<file path="src/rtl/ppu_fb_writer.sv">
// PPU pixel stream to double-buffered frame memory writer.
// Tracks raster position, buffers pixels in a FIFO and publishes the last completed bank.
module ppu_fb_writer #(
  parameter int FIFO_DEPTH = 16,
  parameter int H_PIX      = 256,
  parameter int V_PIX      = 240
) (
  input  logic        clk,
  input  logic        rst,
  input  logic        px_en,
  input  logic [7:0]  px_data,
  input  logic        frame_sync,
  output logic        fb_valid,
  input  logic        fb_ready,
  output logic [16:0] fb_addr,
  output logic [7:0]  fb_data,
  output logic        disp_bank,
  output logic        frame_done,
  input  logic        err_clr,
  output logic        ovf_err,
  output logic        extra_err,
  output logic        short_err,
  output logic [1:0]  dbg_state
);

  localparam int AW = $clog2(FIFO_DEPTH);
  localparam logic [7:0] X_LAST = 8'(H_PIX - 1);
  localparam logic [7:0] Y_LAST = 8'(V_PIX - 1);
  localparam logic [AW:0] PTR_ONE = (AW + 1)'(1);

  typedef enum logic [1:0] {
    ST_DISARMED = 2'd0,
    ST_ACTIVE   = 2'd1,
    ST_DONE     = 2'd2
  } pos_state_t;

  pos_state_t  state_q, state_d, eff_state;
  logic [7:0]  x_q, y_q, cur_x, cur_y;
  logic        bank_q, cur_bank, last_pushed_q;
  logic        accept, extra_px, is_last, push, pop, full, empty, ovf_set, short_set;
  logic [AW:0] wr_ptr, rd_ptr;
  logic [25:0] mem [FIFO_DEPTH];
  logic [25:0] head;

  // A sync in the same cycle as px_en is applied first, so the pixel lands at (0,0) of the new bank.
  always_comb begin
    eff_state = state_q;
    cur_x     = x_q;
    cur_y     = y_q;
    cur_bank  = bank_q;
    if (frame_sync) begin
      eff_state = ST_ACTIVE;
      cur_x     = 8'd0;
      cur_y     = 8'd0;
      cur_bank  = ~bank_q;
    end
    accept   = px_en && (eff_state == ST_ACTIVE);
    extra_px = px_en && (eff_state == ST_DONE);
    is_last  = (cur_x == X_LAST) && (cur_y == Y_LAST);
    state_d  = eff_state;
    if (accept && is_last) state_d = ST_DONE;
  end

  always_ff @(posedge clk) begin
    if (rst) state_q <= ST_DISARMED;
    else     state_q <= state_d;
  end

  assign dbg_state = state_q;

  // Position advances even when the FIFO drops the pixel, keeping later addresses correct.
  always_ff @(posedge clk) begin
    if (rst) begin
      x_q           <= 8'd0;
      y_q           <= 8'd0;
      bank_q        <= 1'b0;
      last_pushed_q <= 1'b0;
    end else begin
      if (frame_sync) begin
        bank_q        <= ~bank_q;
        last_pushed_q <= 1'b0;
      end
      if (accept) begin
        if (cur_x == X_LAST) begin
          x_q <= 8'd0;
          y_q <= cur_y + 8'd1;
        end else begin
          x_q <= cur_x + 8'd1;
          y_q <= cur_y;
        end
      end else if (frame_sync) begin
        x_q <= 8'd0;
        y_q <= 8'd0;
      end
      if (push && is_last) last_pushed_q <= 1'b1;
    end
  end

  // Handshake: fb_valid/fb_addr/fb_data hold until a cycle with fb_valid && fb_ready, where the
  // head transfers; the next entry (if any) is presented the following cycle.
  assign empty = (wr_ptr == rd_ptr);
  assign full  = (wr_ptr[AW] != rd_ptr[AW]) && (wr_ptr[AW-1:0] == rd_ptr[AW-1:0]);
  assign pop   = fb_valid && fb_ready;
  assign push  = accept && (!full || pop);
  assign ovf_set   = accept && full && !pop;
  assign short_set = frame_sync && (state_q != ST_DISARMED) && !last_pushed_q;

  always_ff @(posedge clk) begin
    if (push) mem[wr_ptr[AW-1:0]] <= {cur_bank, cur_y, cur_x, px_data, is_last};
  end

  always_ff @(posedge clk) begin
    if (rst) begin
      wr_ptr <= '0;
      rd_ptr <= '0;
    end else begin
      if (push) wr_ptr <= wr_ptr + PTR_ONE;
      if (pop)  rd_ptr <= rd_ptr + PTR_ONE;
    end
  end

  assign head     = mem[rd_ptr[AW-1:0]];
  assign fb_valid = !empty;
  assign fb_addr  = empty ? 17'd0 : head[25:9];
  assign fb_data  = empty ? 8'd0 : head[8:1];

  always_ff @(posedge clk) begin
    if (rst) begin
      disp_bank  <= 1'b1;
      frame_done <= 1'b0;
      ovf_err    <= 1'b0;
      extra_err  <= 1'b0;
      short_err  <= 1'b0;
    end else begin
      frame_done <= pop && head[0];
      if (pop && head[0]) disp_bank <= head[25];
      ovf_err   <= ovf_set   || (ovf_err   && !err_clr);
      extra_err <= extra_px  || (extra_err && !err_clr);
      short_err <= short_set || (short_err && !err_clr);
    end
  end

endmodule

</file>
<file path="config.mk">
export PLATFORM = asap7
export DESIGN_NAME = ppu_fb_writer
export DESIGN_NICKNAME = d
export VERILOG_FILES = /design/src/rtl/ppu_fb_writer.sv
export SDC_FILE = /design/constraint.sdc
export NUM_CORES = 1
export LEC_CHECK = 0
export ABC_AREA = 1
export BUFFER_PORTS_ARGS = -buffer_cell BUFx2_ASAP7_75t_R
export CAP_MARGIN = 20
export CORE_MARGIN = 1
export CORE_UTILIZATION = 32
export CORNER = TC
export CTS_CLUSTER_DIAMETER = 8
export DETAILED_ROUTE_END_ITERATION = 12
export GPL_ROUTABILITY_DRIVEN = 0
export PLACE_DENSITY = 0.53
export SLEW_MARGIN = 20
export SYNTH_ARGS = -nofsm -noshare
export SYNTH_HDL_FRONTEND = slang
export SYNTH_SLANG_ARGS = --single-unit
</file>
<file path="constraint.sdc">
# times in ps, capacitances in fF
create_clock -name clk -period 390 [get_ports clk]
set_input_delay 78 -clock clk [delete_from_list [all_inputs] [get_ports clk]]
set_output_delay 78 -clock clk [all_outputs]
set_load 1 [all_outputs]
</file>
---- Yosys cells after proc, flatten, opt, wreduce, memory -nomap -nowiden ----
Memory sizes are Yosys's and may differ from the RTL's. A register that Yosys moved wholly into a read port is not among the register bits.
Index checks and enable logic that the tools add are counted.
storage, ports and cells
  RAM bits ................................ 416
  memories ................................ 1
  flip-flop bits (word level) ............. 35
  input port bits ......................... 14
  logic and storage cells ................. 71
memory list
  name  depth  bits a word  rd ports  clocked after Yosys merged registers in  write ports  line  source
  mem   16     26           1         1                                        1            42    logic [25:0] mem [FIFO_DEPTH];
operators by class
  add/subtract/negate cells ............... 4
  bitwise operators ....................... 1
  reductions and logical operators ........ 28
  multiplexer cells ....................... 17
  equality and inequality tests ........... 7
operator list
  operator                                                          count
  8-bit two-way mux                                                 7
  17-bit two-way mux                                                1
  8-bit by 1-bit adder with 8-bit output (second input constant)    2
  8-bit == test (second input constant)                             2
  1-bit logical AND                                                 16
  5-bit by 1-bit adder with 5-bit output (second input constant)    2
  4-bit two-way mux                                                 2
  5-bit == test                                                     1
  1-bit logical NOT                                                 5
  1-bit two-way mux                                                 5
  4-bit == test                                                     1
  1-bit logical OR                                                  4
  2-bit two-way mux                                                 2
  2-bit nonzero test                                                2
  2-bit by 1-bit == test with 1-bit output (second input constant)  1
  2-bit == test (second input constant)                             1
  2-bit OR reduction                                                1
  1-bit != test                                                     1
  1-bit NOT                                                         1

---- Logic depth before layout (Yosys ltp) ----
Gate-level depths: netlist of the first run.
  depth after elaboration ................. 7
  gate-level depth with buffers ........... 12
  mapped depth without buffers ............ 9

---- Worst setup path after synthesis of the first run ----
Ideal clock, no wire load.
  path type ............................... in2reg
  start point ............................. input port frame_sync
  end point ............................... memory mem[15][15]
  library setup time ...................... 21.6 ps
  slack ................................... 12.9 ps
  stages on the path ...................... 12
  data arrival time ....................... 355.5 ps
  cell sequence ........................... BUFx6f INVx4 NAND2x1 AND3x1 BUFx6f INVx3 AOI21x1 NAND2x2 INVx4 NAND2x2 BUFx4f OAI21x1
between the ends
  word-level cells in the longest chain between the ends .. 6
  elaborated cells on any way between the ends .. 7
ends and longest elaborated chain
  element                                   line  source
  from (decl)                               12    input logic frame_sync,
  2-bit two-way mux                         51    if (frame_sync) begin
  2-bit by 1-bit == test with 1-bit output  57    accept = px_en && (eff_state == ST_ACTIVE);
  1-bit logical AND                         57
  1-bit logical AND                         104   assign push = accept && (!full || pop);
  1-bit two-way mux                         109   if (push) mem[wr_ptr[AW-1:0]] <= {cur_bank, cur_y, cur_x, px_data, is_last};
  1-bit two-way mux (implied by the code)   109
  to (decl)                                 42
Several ways; a longest one is shown, not always the timed one.

==> results by stage, run 1 <==
Run status:
- The flow ran to the end, but the final reports show violations.
- The checks that failed: negative setup slack.

Clocking:
- The count of hold-fix buffers inserted at cts is 0.
- The clock input transition at the sequential cells of the worst setup and hold paths is 13 ps.
- The tree is rooted in a BUFx8.
- The H-tree generated during clock tree synthesis spans 2 levels.
- TritonCTS built the clock tree.
- Clock tree synthesis inserted a total of 37 buffers.
- The clock insertion delay at the later pin of the skew report is 99 ps.
- The total clock sinks is 455.
- The clock passes through at most 3 buffers.

Worst setup path:
- The buffering stage count on the worst path with inverters included is 3.
- The number of cells on the worst reg-to-reg path is 9.
- The slowest cell on the critical path is DFFHQNx3.
- The arrival time of the worst setup path is 395 ps.
- The critical path is of the flop to output port type.
- STA puts the critical path data required time at 312 ps.
- The signal on the critical path passes through BUFx6f -> BUFx10 -> AO21x1 -> AO21x1 -> AOI21x1 -> OAI21x1 -> AOI21x1 -> BUFx2.
- The worst register-to-register path ends at mem[13][12].
- The number of cells on the critical path is 8.
- The category of cells accounting for the largest share of critical-path delay is compound AO/OA/AOI/OAI gates.
- The worst setup path is launched from a flop.
- The termination of the worst setup path is fb_addr[4].
- The delay contributed by the slowest stage of the critical path is approximately 88 ps.
- In this run the critical register-to-register path is launched from wr_ptr[4].
- The sort of element at the end of the critical path is an output port.
- The worst-case register-to-register setup slack is 19 ps.
- The maximum fanout count along the critical path is 20.

Final layout:
- The filler cells instantiated in the layout total 5022.
- The final net count is 2845.
- Once layout is complete, the cells apart from fillers number 3165.
- The area growth from synthesis to layout is 8.396%.
- The post-route netlist has 12.94% of its cells at a drive strength greater than 1.
- The sequential cell area in the final layout is roughly 130 µm².
- Summing all multi-input logic gate instances after layout gives 186.3 µm².
- Summing all non-filler instances in the final layout gives an area of 383.6 µm².
- The final antenna diode count is 0.
- The utilization after layout is between 30% and 40%.

STA:
- The number of hold-slack violations in the final timing report is 0.
- For the pin with the worst max-slew slack, the measured transition is 214.2 ps.
- The smallest clock period supported by the final layout is computed as 472.7 ps.
- Setup repair after global routing could not meet its margin everywhere.
- The max-slew violation count was 0.
- The period utilization is 121.2%.
- The worst-case setup margin in the final layout is -82.69 ps.
- The worst slew slack as a fraction of its limit is between 30% and 40%.
- For the final routed database, the setup TNS stands at -1742 ps.
- The clock tree skew after final layout is roughly 10 ps.
- The final setup violation count is 26.
- For this run, the top clock speed supported by timing is 2.116 GHz.

Placement:
- The number of port buffers is 46.
- Summed over all nets, the half-perimeter wirelength after detailed placement is 6.015 mm.
- The area after detailed placement is 363.1 µm².
- The number of placed instances, taps included is approximately 3100.

Route:
- The total length of routed wires is 10.28 mm.
- The first detailed-routing pass ran for 4 iterations.
- The wire length the detailed router placed on M2 is 4.085 mm.
- The mean routed wirelength per cell is 3.246 µm.
- After detailed routing, the M3 layer carries 4.967 mm of wire.
- The total number of vias is 26950.
- The count of antenna-violating nets left after detailed routing is 0.
- The total length of routed M4 wires is 1.068 mm.
- The violation count after the first detailed-route iteration is between 400 and 500.
- After detailed routing, the number of remaining DRC violations is 0.
- The average vias per placed instance is 8.515.

Synthesis:
- The synthesized netlist devotes 0.7251% of its cell area to XOR and XNOR gates.
- After Yosys synthesis, full adders, half adders and majority gates account for 0% of the synthesized area.
- For this run, the number of Yosys warnings is 1.
- By area the synthesized netlist is led by DFFHQNx1 (37%), OAI21x1 (16%), AO21x1 (15%).
- The number of flip-flops and latches in the synthesized netlist is 455.
- Summed over all instances, the cell type with the most area after synthesis is DFFHQNx1.
- Summing the sequential cell areas from Yosys gives around 37% of the chip area.
- Of the total synthesized cell area, the portion taken by AND, OR, NAND and NOR gates is 15.41%.
- The synthesized design devotes to its leading area cell type a little under two fifths of total area.
- A synthesized cell averages 0.1233 µm².
- Synthesis instantiated 31 different standard cells from the library.
- After synthesis, the largest family of logic cells by area is compound AO/OA/AOI/OAI gates.
- The cell area that synthesis handed to floorplanning was 353.9 µm².
- The number of nets produced by synthesis is 2885.
- The compound-cell area share of the yosys netlist is 36.49%.
- The gate count after technology mapping is 2871.

GRT:
- After global routing the overflow that remains totals 0.
- The first global-routing pass estimated between 10 and 15 mm of wire.
- The number of global-route vias before repair is between 20000 and 25000.
- The total routing resource utilization after global routing is 9.668%.
- Entering global routing, the biggest net connects 101 pins.

Pwr:
- In this run the power density over the cells is around 9600 nW/µm².
- The final total power is 3.669 mW.
- The peak supply drop is 0.003339 V.
- In this run the static leakage power is 375.5 nW.

Die:
- The initial utilization of the core area, before any placement, comes to 32.35%.
- The count of pins on the block boundary is 47.
- The area of the die is 1243 µm².
- The width of the die is 35.25 µm.
- The floorplan row count is 122.
- The overall die height is 35.25 µm.
- The core outline area is 1094 µm².

Hold path:
- The worst min-delay path startpoint is frame_sync.
- The worst min-delay path category is input port to flop.

Run:
- The tool flagged a number of max-cap violations equal to 0.
-- power by group --
part / total, mW / switching [mW] / leakage [nW] / internal (mW)
Combinational: 0.744 / 0.415 / 253 / 0.329
Sequential: 1.58 / 0.0490 / 99.8 / 1.54
Clock: 1.34 / 0.607 / 23.0 / 0.733
-- sequential cells by signal, summed over array words and instances (netlist names), named ones only --
| name | flops |
|---|---|
| y_q | 8 |
| rd_ptr | 5 |
| dbg_state | 2 |
| mem | 416 |
| last_pushed_q | 1 |
| disp_bank | 1 |
| frame_done | 1 |
| short_err | 1 |
| ovf_err | 1 |
| extra_err | 1 |
| bank_q | 1 |
| wr_ptr | 5 |
| x_q | 8 |
-- logic make-up after synthesis --
logic type / after synthesis
and+or+nand+nor: 569
xor gates and xnor gates: 16
DFF: 455
AOI/OAI and AO/OA: 1259
buffers and inverters: 572
-- worst min path at each step --
stage	to	slack, ps	depth (start not counted)
after global routing	dbg_state[1]	16	4
after global placement	mem[7][25]	60	3
after detailed placement	mem[0][25]	62	3
after CTS	dbg_state[1]	12	4
after floorplan	mem[0][25]	60	3
final	dbg_state[1]	20	4
-- layer usage --
metal / GRT usage, % / vias up / share of wire [%]
M2: 23.87 / 15380 / 40
M6: 0 / 0 / 0
M3: 19.64 / 1740 / 48
M1: - / 9689 / -
M4: 2.175 / 142 / 10
M7: 0 / - / 0
M5: 1.186 / 0 / 1.5
-- cells in the mapped netlist --
library cell,number
AND2x2,24
AND3x1,13
AND4x1,2
AO21x1,606
AO32x1,2
AOI211x1,2
AOI21x1,158
BUFx2,257
BUFx3,23
BUFx4,2
BUFx4f,9
BUFx5,3
BUFx6f,3
DFFHQNx1,455
INVx1,270
INVx2,1
INVx3,2
INVx4,2
NAND2x1,255
NAND2x2,10
NAND3x1,15
NOR2x1,44
NOR3x1,2
OA211x2,1
OA21x2,12
OAI21x1,478
OR2x2,2
OR3x1,2
OR4x1,200
XNOR2x2,6
XOR2x2,10
-- layout by cell type (no fill, tap or decap), types with 3 or more instances in the layout --
cell type	count
OAI21x1	478
INVx6	3
DFFHQNx1	451
NAND3x1	15
OR4x1	200
BUFx2	45
BUFx8	6
BUFx6f	60
INVx4	6
AND2x2	24
NOR2x1	43
BUFx10	9
AND3x1	13
DFFHQNx3	3
INVx5	4
AOI21x1	158
CKINVDCx5p33	3
NAND2x2	11
BUFx12f	7
AO21x1	606
NAND2x1	254
XNOR2x2	6
INVx8	3
OA21x2	12
BUFx16f	35
INVx1	261
INVx3	5
BUFx24	5
XOR2x2	10
BUFx3	93
BUFx4f	7
-- stage by stage --
step,setup slack [ps],hold slack (ps)
final,-82.69,19.68
after global routing,-97.60,15.94
after CTS,-77.76,11.53
after detailed placement,13.96,61.56
after global placement,17.40,60.45
after floorplan,12.91,59.63
-- final cells by class --
class | instances | area share (%)
multi-input cells | 1844 | 48.58
flip-flops and latches | 455 | 34.61
repair buffers | 218 | 6.815
clock buffers | 50 | 3.409
inverters | 275 | 3.276
well taps | 306 | 2.326
clock inverters | 17 | 0.9806
-- worst register-to-register path, stage by stage (launching register included) --
cell and delay, ps:
DFFHQNx1 67, XOR2x2 51, AND2x2 28, INVx1 12, OAI21x1 19, BUFx6f 26
NOR2x1 29, BUFx6f 39, AO21x1 67, NAND2x1 15
-- timing repair --
item / in CTS / in global routing
gates cloned: 3 / 2
setup buffers: 4 / 7
gates resized for setup: 29 / 13
setup endpoints to repair: 26 / 26
pin swaps: 4 / 9
(Power assumes the default switching activity.)
==> run 2, diff against run 1 <==
--- a/config.mk
+++ b/config.mk
@@ -14,7 +14,7 @@
 export CTS_CLUSTER_DIAMETER = 8
 export DETAILED_ROUTE_END_ITERATION = 12
 export GPL_ROUTABILITY_DRIVEN = 0
-export PLACE_DENSITY = 0.53
+export PLACE_DENSITY_LB_ADDON = 0.25
 export SLEW_MARGIN = 20
 export SYNTH_ARGS = -nofsm -noshare
 export SYNTH_HDL_FRONTEND = slang
==> results by stage, run 2 (synthesis gave the netlist of run 1 again) <==
GRT:
- The largest net degree at the start of global routing is 80 (-21%).
- The number of global-route vias before repair came to 24040 (+2.5%).
- The wire length of the first global-routing pass came to 15.01 mm (+1.8%).
- The total routing resource utilization after global routing came to 9.845% (+0.18 points).
- The sum of overflow across all layers after global routing was 0 (unchanged).

Clocking:
- The total clock sinks is 455 (unchanged).
- The number of CTS-inserted buffers is 37 (unchanged).
- The clock insertion delay at the later pin of the skew report was 97 ps (-2 ps).
- The maximum level of the CTS H-tree is 2 (unchanged).
- The count of hold-fix buffers inserted at cts was 0 (unchanged).
- The clock input transition at the sequential cells of the worst setup and hold paths is 15 ps (+2 ps).
- The tree is rooted in a BUFx8.
- The clock tree buffer depth came to 3 (unchanged).
- The CTS tree is done.

Worst setup path:
- The signal on the critical path passes through BUFx6f -> BUFx12f -> BUFx12f -> AO21x1 -> AO21x1 -> AOI21x1 -> OAI21x1 -> AOI21x1 -> BUFx3.
- The arrival time of the worst setup path was 394 ps (about the same).
- The type of the setup path with the least slack is flop to output port.
- The sort of element at the end of the critical path is an output port.
- The worst setup path is launched from a flop.
- The worst path required time is 312 ps (about the same).
- The maximum fanout count along the critical path came to 8 (-60%).
- The path depth of the worst reg2reg path was 11 (+2).
- The delay contributed by the slowest stage of the critical path was 73 ps (-15 ps).
- The buffering stage count on the worst path with inverters included is 4 (+1).
- The worst-case register-to-register setup slack came to 0.5 ps (-19 ps).
- The largest individual stage delay along the critical path comes from the cell DFFHQNx3.
- The cell family contributing the most delay on the critical path is compound AO/OA/AOI/OAI gates.
- The worst register-to-register path ends at mem[5][1].
- The worst register-to-register path begins at rd_ptr[2].

Run status:
- The checks that failed: negative setup slack.
- The flow ran to the end, but the final reports show violations.

Final layout:
- Leaving out fill and tap cells, the most frequent cell in the layout is AO21x1.
- The final net count is 2847 (+0.070%).
- The layout cell share with drive strength beyond 1 is 12.94% (about the same).
- The final instance count without filler cells is 3166 (+0.032%).
- In the layout the commonest cells are AO21x1 (606), OAI21x1 (478), DFFHQNx1 (451), INVx1 (261), NAND2x1 (254).
- The number of flip-flops in the largest register is 416 (unchanged).
- The area growth from synthesis to layout is 9.587%.
- The final antenna diode count is 0 (unchanged).

Die:
- The core outline area is 1094 µm² (unchanged).
- The count of pins on the block boundary is 47 (unchanged).
- The overall die height came to 35.25 µm (unchanged).
- The effective utilization at floorplan is 32.35% (unchanged).
- The floorplan row count came to 122 (unchanged).
- The area of the die is 1243 µm² (unchanged).
- The width of the die is 35.25 µm (unchanged).

STA:
- The worst slew slack as a fraction of its limit is 33.77% (+0.72 points).
- The timing-limited maximum frequency is 2.118 GHz (+0.13%).
- The max-slew violation count is 0 (unchanged).
- The worst hold slack across all endpoints is 18.15 ps (-1.524 ps).
- The slew at the pin closest to its max-slew limit was 211.9 ps (-2.288 ps).
- The number of hold-slack violations in the final timing report is 0 (unchanged).
- The clock tree skew after final layout came to 10.47 ps (+0.07760 ps).
- Setup repair after global routing could not meet its margin everywhere.
- The period utilization is 121.0% (-0.16 points).
- The final setup violation count is 26 (unchanged).
- The worst-case setup margin in the final layout is -82.07 ps (+0.6203 ps).
- The minimum clock period after layout came to 472.1 ps (-0.6203 ps).

Route:
- The mean routed wirelength per cell came to 3.321 µm (+2.3%).
- The total number of vias is 27260 (+1.2%).
- The DRC violations left is 0 (unchanged).
- The violation count after the first detailed-route iteration was 440 (-2.4%).
- The count of antenna-violating nets left after detailed routing is 0 (unchanged).
- The total length of routed wires is 10.51 mm (+2.3%).
- The average vias per placed instance is 8.611 (+1.1%).
- The first-pass iteration count of the detailed router is 5 (+1).

Hold path:
- The startpoint identified for the worst hold timing path is frame_sync.
- The min-delay analysis places its worst path in the category input port to flop.
- The terminating pin of the worst hold path is dbg_state[1].
- The number of cells traversed by the worst hold path came to 4 (unchanged).

Pwr:
- The peak supply drop came to 0.004676 V (+40%).
- The power per cell area is 9697 nW/µm² (+1.4%).
- The static leakage was 383.4 nW (+2.1%).

Placement:
- The number of placed instances, taps included is 3064 (-0.62%).
- The number of port buffers came to 46 (unchanged).
- The post-placement setup slack is 13.76 ps (-0.2034 ps).
- The half-perimeter wire length after detailed placement came to 5.813 mm (-3.4%).

Run:
- The count of maximum capacitance violations was 0 (unchanged).
[run 2: cell count changes in the layout (fill, tap and decap cells not counted), moves of 2 or more]
cell / change
BUFx2: -20
BUFx8: +3
BUFx16f: +5
BUFx10: -3
BUFx3: +6
INVx5: -2
BUFx12f: +5
BUFx24: +2
CKINVDCx6p67: +3
[run 2: what timing repair did]
action,CTS,global route
cloned,12,5
gates resized for setup,44,22
pin swaps,32,37
endpoints found under the setup margin,26,26
setup buffers,14,5
[run 2: cell type report]
cell class / count / area (µm²)
fill: 4993 / 706.1
clock inverter: 20 / 5.307
inverter: 275 / 12.55
clock buffer: 46 / 13.15
sequential: 455 / 132.8
tap: 306 / 8.923
timing repair buffer: 220 / 28.81
multi-input combinational: 1844 / 186.3
[run 2: worst max path at each step]
stage	startpoint	end	slack (ps)	cells after the start
after global routing	flop	fb_addr[14]	-96	9
after detailed placement	flop	fb_addr[2]	14	8
final	flop	fb_addr[14]	-82	9
after floorplan	frame_sync	mem[15][15]	13	12
after global placement	flop	fb_addr[2]	14	8
after CTS	flop	fb_addr[14]	-79	9
[run 2: per-stage QoR]
step	setup TNS (ps)	cell area, µm²	power, mW	util, %
after floorplan	0	353.9	2.197	-
after global placement	0	361.7	2.321	33.07
after detailed placement	0	361.7	2.324	33.07
after CTS	-1885	385.8	3.746	35.27
after global routing	-2408	387.8	3.848	35.45
final	-1857	387.8	3.761	35.45
[run 2: worst min-delay path: stages]
cell,delay (ps)
BUFx2,18
INVx4,8
NAND2x1,12
AOI21x1,12
[run 2: where the power goes]
part / internal, mW / total [mW] / switching [mW]
Combinational: 0.357 / 0.788 / 0.431
Sequential: 1.53 / 1.58 / 0.0482
Clock: 0.756 / 1.39 / 0.634
[run 2: routing by layer]
metal | up-vias | wire length (µm) | global-route usage (%)
M1 | 9692 | - | -
M3 | 1709 | 5096 | 20.31
M6 | 0 | 0 | 0
M2 | 15740 | 4309 | 24.29
M4 | 120 | 962 | 1.939
M5 | 0 | 145 | 1.105
M7 | - | 0 | 0
==> run 3, diff against run 2 <==
--- a/config.mk
+++ b/config.mk
@@ -14,6 +14,8 @@
 export CTS_CLUSTER_DIAMETER = 8
 export DETAILED_ROUTE_END_ITERATION = 12
 export GPL_ROUTABILITY_DRIVEN = 0
+export GPL_TIMING_DRIVEN = 0
+export MAX_ROUTING_LAYER = M5
 export PLACE_DENSITY_LB_ADDON = 0.25
 export SLEW_MARGIN = 20
 export SYNTH_ARGS = -nofsm -noshare
==> results by stage, run 3 (synthesis gave the netlist of run 1 again) <==
Die:
- The floorplan row count was 122 (unchanged).
- The effective utilization at floorplan came to 32.35% (unchanged).
- The overall die height is 35.25 µm (unchanged).
- The width of the die is 35.25 µm (unchanged).
- The count of pins on the block boundary was 47 (unchanged).
- The core outline area is 1094 µm² (unchanged).
- The area of the die is 1243 µm² (unchanged).

STA:
- The timing-limited maximum frequency is 2.124 GHz (+0.26%).
- The slew at the pin closest to its max-slew limit is 144.7 ps (-67.27 ps).
- The worst-case setup margin in the final layout is -80.85 ps (+1.225 ps).
- The clock tree skew after final layout was 11.31 ps (+0.8381 ps).
- The max-slew violation count is 0 (unchanged).
- The final setup violation count is 25 (-3.8%).
- The period utilization is 120.7% (-0.31 points).
- The minimum clock period after layout came to 470.8 ps (-1.225 ps).
- The worst slew slack as a fraction of its limit is 54.80% (+21 points).
- The worst hold slack across all endpoints is 23.28 ps (+5.133 ps).
- Setup repair after global routing could not meet its margin everywhere.
- The number of hold-slack violations in the final timing report was 0 (unchanged).

Clocking:
- The total clock sinks is 455 (unchanged).
- The clock tree buffer depth was 3 (unchanged).
- The number of CTS-inserted buffers came to 35 (-5.4%).
- The maximum level of the CTS H-tree was 2 (unchanged).
- The clock insertion delay at the later pin of the skew report was 97 ps (about the same).
- The clock input transition at the sequential cells of the worst setup and hold paths is 16 ps (about the same).
- The count of hold-fix buffers inserted at cts came to 0 (unchanged).
- The CTS tree is done.
- The root buffer cell chosen for the clock tree is BUFx8.

Final layout:
- The area growth from synthesis to layout is 10.40%.
- The commonest non-fill, non-tap cell in the layout is AO21x1.
- The final net count came to 3005 (+5.5%).
- The layout cell share with drive strength beyond 1 came to 17.44% (+4.5 points).
- The number of filler instances in the final layout is 5404 (+8.2%).
- The number of flip-flops in the largest register is 416 (unchanged).
- The final instance count without filler cells is 3322 (+4.9%).
- The library cells used most frequently in the layout, excluding fill and tap cells, are AO21x1 (606), OAI21x1 (478), DFFHQNx1 (453), INVx1 (265), NAND2x1 (253).
- The final antenna diode count is 0 (unchanged).

Worst setup path:
- The path depth of the worst reg2reg path is 11 (unchanged).
- The slowest cell on the critical path is DFFHQNx2.
- The type of the setup path with the least slack is flop to output port.
- The worst register-to-register path ends at mem[14][7].
- The worst setup path is launched from a flop.
- The number of cells on the critical path is 9 (unchanged).
- The kind of cell with the highest combined delay along the critical path is buffers and inverters.
- The critical path goes through BUFx6f -> BUFx2 -> BUFx4f -> AO21x1 -> AO21x1 -> AOI21x1 -> OAI21x1 -> AOI21x1 -> BUFx2.
- The delay contributed by the slowest stage of the critical path came to 59 ps (-14 ps).
- The maximum fanout count along the critical path was 10 (+2).
- The buffering stage count on the worst path with inverters included is 4 (unchanged).
- The arrival time of the worst setup path is 393 ps (about the same).
- The sort of element at the end of the critical path is an output port.
- The reg-to-reg critical path startpoint is rd_ptr[2].
- The termination of the worst setup path is fb_addr[3].
- The worst-case register-to-register setup slack is 3 ps (+2 ps).
- The worst path required time is 312 ps (about the same).

Route:
- The first-pass iteration count of the detailed router is 5 (unchanged).
- The DRC violations left is 0 (unchanged).
- The total length of routed wires was 12.94 mm (+23%).
- The violation count after the first detailed-route iteration came to 573 (+30%).
- The count of antenna-violating nets left after detailed routing is 0 (unchanged).
- The average vias per placed instance is 8.574 (-0.43%).
- The mean routed wirelength per cell is 3.896 µm (+17%).
- The total number of vias is 28480 (+4.5%).

Placement:
- The number of placed instances, taps included is 3222 (+5.2%).
- The post-placement setup slack is -68.69 ps (-82.45 ps).
- The half-perimeter wire length after detailed placement came to 9.353 mm (+61%).
- The number of port buffers came to 45 (-2.2%).

Pwr:
- The peak supply drop is 0.003277 V (-30%).
- The power per cell area is 9489 nW/µm² (-2.1%).
- The static leakage is 379.5 nW (-1.0%).
- The final total power is 3.707 mW (-1.4%).

Run status:
- The checks that failed: negative setup slack.
- The flow ran to the end, but the final reports show violations.

GRT:
- The number of global-route vias before repair is 23230 (-3.4%).
- The largest net degree at the start of global routing is 22 (-73%).
- The wire length of the first global-routing pass is 17.30 mm (+15%).
- The total routing resource utilization after global routing was 15.85% (+6.0 points).
- The sum of overflow across all layers after global routing was 0 (unchanged).

Run:
- The count of maximum capacitance violations came to 0 (unchanged).

Hold path:
- In this run the worst hold path is classified as input port to flop.
==> run 3: cell count changes in the layout (fill, tap and decap cells not counted), sizes merged <==
cell and delta:
BUF +156, CKINVDC -7, INV +7
==> run 3: metal layers <==
metal	track usage, %	routed length, µm	part of all wire [%]
M7	-	0	0
M6	-	0	0
M5	1.503	192	1.5
M4	3.680	1403	11
M3	24.13	6104	47
M2	29.90	5242	41
==> run 3: stage by stage <==
step                TNS (ps)  cell area, µm²  util [%]
floorplan                  0           353.9         -
global placement      -12722           366.1     33.47
detailed placement    -12799           366.1     33.47
CTS                    -1840           388.7     35.53
global route           -2136           390.7     35.72
finish                 -1806           390.7     35.72
==> run 3: worst register-to-register path, stage delays in order (launching register included) <==
cell and delay [ps]:
DFFHQNx1 61, XOR2x2 44, NOR2x2 12, NAND2x2 17
BUFx3 19, BUFx3 17, OAI21x1 32, BUFx3 40
BUFx3 30, BUFx3 44, OR4x1 44, NAND2x1 12
==> run 3: where the power goes <==
part | total, mW | internal, mW | switching [mW]
combinational | 0.832 | 0.354 | 0.477
clock | 1.29 | 0.682 | 0.610
sequential | 1.58 | 1.53 | 0.0508
total | 3.71 | 2.57 | 1.14
==> run 3: area by class of cell <==
class / count / area, µm² / share of cell area, %
well taps: 306 / 8.923 / 2.284
clock buffers: 42 / 11.94 / 3.056
repair buffers: 87 / 7.786 / 1.993
flip-flops and latches: 455 / 132.7 / 33.97
clock inverters: 20 / 3.412 / 0.8732
multi-input cells: 1844 / 186.6 / 47.77
inverters: 275 / 12.38 / 3.168
plain buffers: 293 / 26.91 / 6.889
==> run 3: timing repair <==
item | CTS | global route
setup buffers | 24 | 12
pin swaps | 45 | 30
gates cloned | 5 | 2
resized for setup | 176 | 53
hold endpoints to repair | 0 | 0
endpoints found under the setup margin | 236 | 171
==> run 3: how the worst min path moves through the flow <==
stage                      startpoint           end  cells after the start
after floorplan            mem[0][25]    mem[0][25]                      3
after global placement    mem[11][25]   mem[11][25]                      3
after detailed placement   mem[7][25]    mem[7][25]                      3
after CTS                  frame_sync  dbg_state[1]                      4
after global routing       frame_sync        x_q[5]                      3
final                      frame_sync  dbg_state[1]                      4
